**config.mk**
```make
export PLATFORM = asap7
export DESIGN_NAME = sync_fifo_flat
export DESIGN_NICKNAME = d
export VERILOG_FILES = /design/src/rtl/sync_fifo_if.sv /design/src/rtl/sync_fifo.sv /design/src/flat_wrapper.sv
export SDC_FILE = /design/constraint.sdc
export NUM_CORES = 1
export LEC_CHECK = 0
export BUFFER_PORTS_ARGS = -buffer_cell BUFx2_ASAP7_75t_R
export CAP_MARGIN = 25
export CORE_ASPECT_RATIO = 0.8
export CORE_UTILIZATION = 35
export CORNER = WC
export DETAILED_ROUTE_END_ITERATION = 6
export SLEW_MARGIN = 20
export SYNTH_ARGS = -nofsm -noshare
export SYNTH_HDL_FRONTEND = slang
export SYNTH_SLANG_ARGS = --single-unit
```
**constraint.sdc**
```tcl
# times in ps, capacitances in fF
create_clock -name clk -period 1630 [get_ports clk]
set_input_delay 326 -clock clk [delete_from_list [all_inputs] [get_ports clk]]
set_output_delay 326 -clock clk [all_outputs]
set_load 1 [all_outputs]
```
**src/rtl/sync_fifo_if.sv**
```systemverilog
// Handshake and status bundle for sync_fifo: the master drives write/read
// requests, the slave (the FIFO) returns data, occupancy and status flags.
interface sync_fifo_if #(
    parameter int dw    = 32,
    parameter int depth = 16
);
    localparam int cw = $clog2(depth) + 1;

    logic [dw-1:0] din;
    logic          wen;
    logic          ren;
    logic [dw-1:0] dout;
    logic          empty;
    logic          full;
    logic          almost_full;
    logic          almost_empty;
    logic [cw-1:0] count;
    logic          overflow;
    logic          underflow;

    modport master (
        output din, wen, ren,
        input  dout, empty, full, almost_full, almost_empty, count, overflow, underflow
    );

    modport slave (
        input  din, wen, ren,
        output dout, empty, full, almost_full, almost_empty, count, overflow, underflow
    );
endinterface

```
**src/rtl/sync_fifo.sv**
```systemverilog
// Single-clock FIFO with registered status flags, overflow/underflow pulses
// and a choice of registered-read or first-word-fall-through output.
module sync_fifo #(
    parameter int dw     = 32,
    parameter int depth  = 16,
    parameter int af_thr = depth - 2,
    parameter int ae_thr = 2,
    parameter bit fwft   = 1'b0
) (
    input  logic       clk,
    input  logic       rst,
    sync_fifo_if.slave bus
);
    localparam int aw = $clog2(depth);
    localparam int cw = aw + 1;

    logic [dw-1:0] mem [depth];
    logic [aw-1:0] wptr_reg;
    logic [aw-1:0] rptr_reg;
    logic [aw-1:0] rptr_next;
    logic [cw-1:0] count_reg;
    logic [cw-1:0] count_next;
    logic          empty_reg;
    logic          full_reg;
    logic          af_reg;
    logic          ae_reg;
    logic          ovf_reg;
    logic          unf_reg;
    logic [dw-1:0] dout_reg;
    logic          read_acc;
    logic          write_acc;

    // A write into a full FIFO is still accepted when a read frees a slot in the same cycle.
    always_comb begin
        read_acc   = bus.ren && !empty_reg;
        write_acc  = bus.wen && (!full_reg || read_acc);
        rptr_next  = rptr_reg + aw'(read_acc);
        count_next = count_reg + cw'(write_acc) - cw'(read_acc);
    end

    always_ff @(posedge clk) begin
        if (!rst && write_acc) begin
            mem[wptr_reg] <= bus.din;
        end
    end

    always_ff @(posedge clk) begin
        if (rst) begin
            wptr_reg  <= '0;
            rptr_reg  <= '0;
            count_reg <= '0;
            empty_reg <= 1'b1;
            full_reg  <= 1'b0;
            af_reg    <= (af_thr == 0);
            ae_reg    <= 1'b1;
            ovf_reg   <= 1'b0;
            unf_reg   <= 1'b0;
        end else begin
            if (write_acc) begin
                wptr_reg <= wptr_reg + 1'b1;
            end
            rptr_reg  <= rptr_next;
            count_reg <= count_next;
            empty_reg <= (count_next == '0);
            full_reg  <= (count_next == cw'(depth));
            af_reg    <= (count_next >= cw'(af_thr));
            ae_reg    <= (count_next <= cw'(ae_thr));
            ovf_reg   <= bus.wen && !write_acc;
            unf_reg   <= bus.ren && !read_acc;
        end
    end

    generate
        if (fwft) begin : g_fwft
            // Preload the word that will be at the head after this edge; when the
            // FIFO is otherwise drained that word is the one being written now.
            always_ff @(posedge clk) begin
                if (rst) begin
                    dout_reg <= '0;
                end else if (count_next != '0) begin
                    if (write_acc && (count_reg == cw'(read_acc))) begin
                        dout_reg <= bus.din;
                    end else begin
                        dout_reg <= mem[rptr_next];
                    end
                end
            end
        end else begin : g_reg_read
            always_ff @(posedge clk) begin
                if (rst) begin
                    dout_reg <= '0;
                end else if (read_acc) begin
                    dout_reg <= mem[rptr_reg];
                end
            end
        end
    endgenerate

    assign bus.dout         = dout_reg;
    assign bus.empty        = empty_reg;
    assign bus.full         = full_reg;
    assign bus.almost_full  = af_reg;
    assign bus.almost_empty = ae_reg;
    assign bus.count        = count_reg;
    assign bus.overflow     = ovf_reg;
    assign bus.underflow    = unf_reg;
endmodule

```
**src/flat_wrapper.sv**
```systemverilog
// flat-port wrapper written by rule: the top's interface ports become plain ports
module sync_fifo_flat 
#(
    parameter int dw     = 32,
    parameter int depth  = 16,
    parameter int af_thr = depth - 2,
    parameter int ae_thr = 2,
    parameter bit fwft   = 1'b0
)
  (clk, rst, bus_din, bus_wen, bus_ren, bus_dout, bus_empty, bus_full, bus_almost_full, bus_almost_empty, bus_count, bus_overflow, bus_underflow);
  sync_fifo_if #(.dw(dw), .depth(depth)) bus_i ();
  input  logic clk;
  input  logic rst;
  input wire logic [$bits(bus_i.din)-1:0] bus_din;
  input wire logic [$bits(bus_i.wen)-1:0] bus_wen;
  input wire logic [$bits(bus_i.ren)-1:0] bus_ren;
  output wire logic [$bits(bus_i.dout)-1:0] bus_dout;
  output wire logic [$bits(bus_i.empty)-1:0] bus_empty;
  output wire logic [$bits(bus_i.full)-1:0] bus_full;
  output wire logic [$bits(bus_i.almost_full)-1:0] bus_almost_full;
  output wire logic [$bits(bus_i.almost_empty)-1:0] bus_almost_empty;
  output wire logic [$bits(bus_i.count)-1:0] bus_count;
  output wire logic [$bits(bus_i.overflow)-1:0] bus_overflow;
  output wire logic [$bits(bus_i.underflow)-1:0] bus_underflow;
  assign bus_i.din = bus_din;
  assign bus_i.wen = bus_wen;
  assign bus_i.ren = bus_ren;
  assign bus_dout = bus_i.dout;
  assign bus_empty = bus_i.empty;
  assign bus_full = bus_i.full;
  assign bus_almost_full = bus_i.almost_full;
  assign bus_almost_empty = bus_i.almost_empty;
  assign bus_count = bus_i.count;
  assign bus_overflow = bus_i.overflow;
  assign bus_underflow = bus_i.underflow;
  sync_fifo #(.dw(dw), .depth(depth), .af_thr(af_thr), .ae_thr(ae_thr), .fwft(fwft)) u_core (.clk(clk), .rst(rst), .bus(bus_i));
endmodule
```
Word-level counts from Yosys, hierarchy flattened --
Memories as Yosys holds them, arrays and structs flattened. A register that Yosys moved wholly into a read port is not among the register bits. Index checks and enable logic that the tools add are counted.
Storage, ports and cells: register bits after elaboration 19, memory bits (writable) 512, bits of input ports 36, output and inout bits 43, word-level logic and storage cells 31, memories 1
Memory list:
- u_core.mem | words 16, width 32, rd ports 1, clocked after Yosys merged registers in 1, write ports 1, line sync_fifo.sv:17 | logic [dw-1:0] mem [depth];
Cells by class: add/sub/neg operators 4, magnitude comparators 2, eq/ne operators 1, muxes and demuxes 2, reduce and logical (&&, ||, !) cells 12
Operators with widths (count):
- $add A5 B1 Y5 | 1
- $eq A5 B5 Y1 const B | 1
- $ge A5 B4 Y1 const B | 1
- $le A5 B2 Y1 const B | 1
- $logic_and A1 B1 Y1 | 5
- $logic_not A1 Y1 | 5
- $logic_not A5 Y1 | 1
- $sub A5 B1 Y5 | 1
- $add A4 B1 Y4 | 1
- $add A4 B1 Y4 const B | 1
- $mux W1 | 2
- $logic_or A1 B1 Y1 | 1

Longest topological paths before layout --
word-level depth 7, depth in mapped cells 10, gate-level depth less buffers 9

Worst setup path before layout --
No wires, ideal clock.
kind input-to-reg, start in bus_ren, end reg u_core.full_reg, in the netlist u_core.bus.full, setup time 29.5 ps, arrival 736.2 ps, required time 1600.5 ps, slack 864.3 ps, cell stages on the path 9, buffers on the path 1, cells stage by stage NAND2x1 BUFx2 AND3x1 OA21x2 FAx1 XNOR2x2 XNOR2x2 AND4x1 AND3x1
Between the ends: longest elaborated chain between the ends 6
RTL lines:
- start: declaration | line flat_wrapper.sv:16 | input wire logic [$bits(bus_i.ren)-1:0] bus_ren;
- $logic_and A1 B1 Y1 * | line sync_fifo.sv:35 | read_acc = bus.ren && !empty_reg;
- $logic_or A1 B1 Y1 | line sync_fifo.sv:36 | write_acc = bus.wen && (!full_reg || read_acc);
- $logic_and A1 B1 Y1 | line sync_fifo.sv:36
- $add A5 B1 Y5 | line sync_fifo.sv:38 | count_next = count_reg + cw'(write_acc) - cw'(read_acc);
- $sub A5 B1 Y5 * | line sync_fifo.sv:38
- $eq A5 B5 Y1 * | line sync_fifo.sv:65 | full_reg <= (count_next == cw'(depth));
- end signal: assignment | line sync_fifo.sv:65
- end: declaration | line sync_fifo.sv:24 | logic full_reg;
Mark *: on every way between the ends. The rest lies on a longest branch, timed or not. A chain may end at the register's enable or synchronous reset.

Worst setup path after layout --
start in rst, end mem u_core.mem[10][24]
Between the ends: longest elaborated chain between the ends 4
RTL lines:
- start: declaration | line flat_wrapper.sv:13 | input logic rst;
- $logic_not A1 Y1 | line sync_fifo.sv:42 | if (!rst && write_acc) begin
- $logic_and A1 B1 Y1 | line sync_fifo.sv:42
- $mux W1 | line sync_fifo.sv:42
- $mux W1 (implied by the code) | line sync_fifo.sv:43 | mem[wptr_reg] <= bus.din;
- end: declaration | line sync_fifo.sv:17
Every way passes these cells.

==> summary.txt <==
Run status
  – Outcome: completed

Yosys
  – Area of the mapped netlist: around 370 µm²
  – Synth area leader: DFFHQNx1
  – Post-synthesis cell count: just under 3,000
  – Syn_area_per_cell: roughly 0.13 µm²
  – Synth unique cells: 32
  – Seq/Total Area, Yosys: 44.14%
  – Top cell type's share of synthesized area: roughly 44%
  – Top cells by count, synth: DFFHQNx1, AO21x1, NOR2x1
  – Synth Flop Type: DFFHQNx1
  – Seq cells post-synth: approximately 560
  – Async set-reset flop share out of synthesis: 0%
  – Most common cell in the netlist: DFFHQNx1
  – Mapped Nets: around 3,000
  – Synth top area cells: DFFHQNx1, AO21x1, NOR2x1
  – Ys Warns: 1

Floorplanning
  – Initial Util: a little over a third
  – Full die area: 1198 µm²
  – Core region area: between 1000 and 1500 µm²
  – Core Rows: around 110
  – Die height: a little over 30 µm
  – Die Width: around 38 µm
  – I/O Pins: ~80

Power and ir drop
  – Power Total: between 900 and 1000 µW
  – Clock Power Share: between 20% and 30%
  – Leakage: 4.624 µW
  – Gate power share: 27.1%
  – Sequential Power Share: around 47%
  – Switch share: between 20% and 30%
  – NetSw: between 200 and 300 µW
  – Internal power: just over 700 µW
  – P per Cell Area: between 2000 and 3000 nW/µm²
  – Peak VDD IR: ~1.0 mV

STA
  – Setup Skew: ~17 ps
  – Upper clock frequency limit: between 1000 and 1500 MHz
  – Count of final max-slew check failures: 0
  – RSZ-0062 raised after global routing: no
  – Worst Tran Pin Value: 240.8 ps
  – Slew HR: around a quarter
  – Min cycle time layout: around 810 ps
  – Setup tns final: 0 ps
  – Final setup fails: 0
  – Final worst-path cycle share: about half
  – Hold_ws: 100.8 ps
  – Endpoints failing hold: 0

Drt
  – Post-Route WL: 8074 µm
  – Top layer reached by signal wires: M5
  – M3 wire len: 3563 µm
  – Via/cell ratio: 7.650
  – Drt drc: 0
  – DRT Pass-1 Iters: 4
  – ANT nets after route: 0
  – Vias: between 20,000 and 25,000
  – WL M2: 3730 µm
  – WL/cell: roughly 2.6 µm
  – DRT iter0 DRCs: between 500 and 600
  – Total length of routed M4 wires: approximately 600 µm

Placement
  – DP Wirelength: 4699 µm
  – Final GP Congestion: 0.5352
  – IO buf count: 78
  – DP Area: around 370 µm²

Setup path
  – Crit path largest cell delay: around 130 ps
  – CP max stage cell: BUFx3
  – Crit path DAT: roughly 950 ps
  – Critical path launch point: rst
  – Req. time, crit path: 1765 ps
  – Crit path max-delay family: buffers and inverters
  – Critical path class: in2reg
  – CP max FO: 40
  – RR Endpoint: u_core.bus.dout[21]$_SDFFE_PP0P_
  – FF-to-FF Start: u_core.rptr_reg[1]$_SDFF_PP0_
  – Crit-path cells: BUFx2 -> INVx2 -> AND5x1 -> AND2x2 -> BUFx3 -> NOR2x1 -> AO21x1
  – CP startpoint kind: input port
  – CP Capture Type: register
  – Bufs and invs on worst path: 3
  – R2r setup slk: between 800 and 900 ps
  – Worst Setup EP: u_core.mem[10][24]$_DFFE_PP_
  – Worst path depth: 7
  – Worst r2r path cells: 9

Clock tree
  – Total clock sinks: 563
  – Clock Tree Buf Depth: 3
  – CTS clk-pin slew, worst paths: 26 ps
  – CTS tree: done
  – Root Buffer: BUFx8
  – Total CTS buffers: 31
  – Cts repair resizes: 0
  – Post-CTS Hold Buffers: 0
  – Worst-skew pair later-pin latency: around 150 ps
  – Total setup buffers inserted after CTS: 0
  – H-tree levels: 1

Worst hold path
  – Hold Path Class: reg2reg
  – Hold Path Origin: u_core.mem[0][7]$_DFFE_PP_

Job
  – Max Cap Violations: 0

GRT
  – Tot GR Track Use: under 10%
  – Vias in the first global route: roughly 20,000
  – Total grt overflow: 0
  – Largest net degree at the start of global routing: 96
  – First-pass GRT wire length: ~12,000 µm

Final layout
  – Net count reported at finish: ~2,900
  – Area growth from synthesis to layout: 2.815%
  – Util after Layout: 36.37%
  – Max reg flops: 512
  – N_diodes: 0
  – Post-route cell area: ~380 µm²
  – Fraction of layout cells with a size suffix above 1: between 20% and 30%
## final cells by class
cell class                      instances  area (µm²)
Multi-Input combinational cell       1794       170.4
Tap cell                              268       7.815
Fill cell                            4922       669.1
Clock inverter                          6       1.035
Clock buffer                           52       13.03
Inverter                              300       13.21
Sequential cell                       563       164.2
Timing Repair Buffer                  132       12.68
## worst reg2reg max path, delay by kind of cell (launching register included)
| family | cells | stage delay (ps) |
|---|---|---|
| buffers and inverters | 4 | 319 |
| AOI/OAI and AO/OA | 4 | 218 |
| DFF | 1 | 168 |
| and+or+nand+nor | 1 | 44 |
## per-stage QoR
| stage | cells | setup slack (ps) |
|---|---|---|
| floorplan | 2929 | 864.3 |
| global placement | 3045 | 663.3 |
| detailed placement | 3049 | 686.2 |
| CTS | 3107 | 838.8 |
| global route | 3115 | 810.4 |
| finish | 3115 | 817.8 |
## power groups by stage
stage | registers (µW) | logic, µW | clock network (µW)
floorplan | 467 | 238 | 0
global placement | 471 | 258 | 0
detailed placement | 471 | 259 | 0
CTS | 460 | 260 | 250
global route | 463 | 277 | 260
finish | 460 | 263 | 248
## worst min-delay path by stage
stage | to | slack, ps | cells past startpoint
after floorplan | u_core.mem[0][0]$_DFFE_PP_ | 99 | 2
after global placement | u_core.mem[0][2]$_DFFE_PP_ | 101 | 2
after detailed placement | u_core.mem[0][27]$_DFFE_PP_ | 101 | 2
after CTS | u_core.mem[0][7]$_DFFE_PP_ | 101 | 2
after global routing | u_core.mem[0][26]$_DFFE_PP_ | 102 | 2
final | u_core.mem[0][7]$_DFFE_PP_ | 101 | 2
## per-layer routing
| layer | up-vias | global-route usage [%] |
|---|---|---|
| M5 | 0 | 1.174 |
| M3 | 1043 | 14.68 |
| M4 | 104 | 1.556 |
| M1 | 9443 | - |
| M2 | 13240 | 20.66 |
| M7 | - | 0 |
| M6 | 0 | 0 |
## cells by family (layout without fill, tap and decap cells)
| logic type | after synthesis | count (layout) | synth area share [%] |
|---|---|---|---|
| XOR/XNOR | 9 | 9 | 0.3881 |
| AO/OA/AOI/OAI | 908 | 908 | 24.59 |
| AND/OR/NAND/NOR | 876 | 876 | 20.77 |
| buffers and inverters | 572 | 490 | 10.05 |
| flip-flops | 563 | 563 | 44.14 |
| adder cells (fa/ha/maj) | 1 | 1 | 0.05488 |
## cells in the final DEF, fill, tap and decap left out, types with 2 or more instances in the layout
master / n
OA21x2: 47
INVx2: 3
OAI21x1: 15
AND5x1: 4
BUFx8: 3
OR3x1: 30
AOI21x1: 3
INVx3: 3
OR2x2: 14
INVx1: 296
AND2x2: 15
NOR2x1: 489
BUFx3: 11
DFFHQNx3: 2
NAND2x1: 280
DFFHQNx1: 560
BUFx4f: 7
BUFx6f: 3
BUFx2: 102
AND3x1: 18
BUFx10: 9
BUFx16f: 31
AND4x1: 22
AO221x1: 13
OA211x2: 262
BUFx12: 2
OA33x2: 38
AO21x1: 528
XNOR2x2: 9
BUFx5: 11
BUFx24: 4
(Power assumes the default switching activity.)
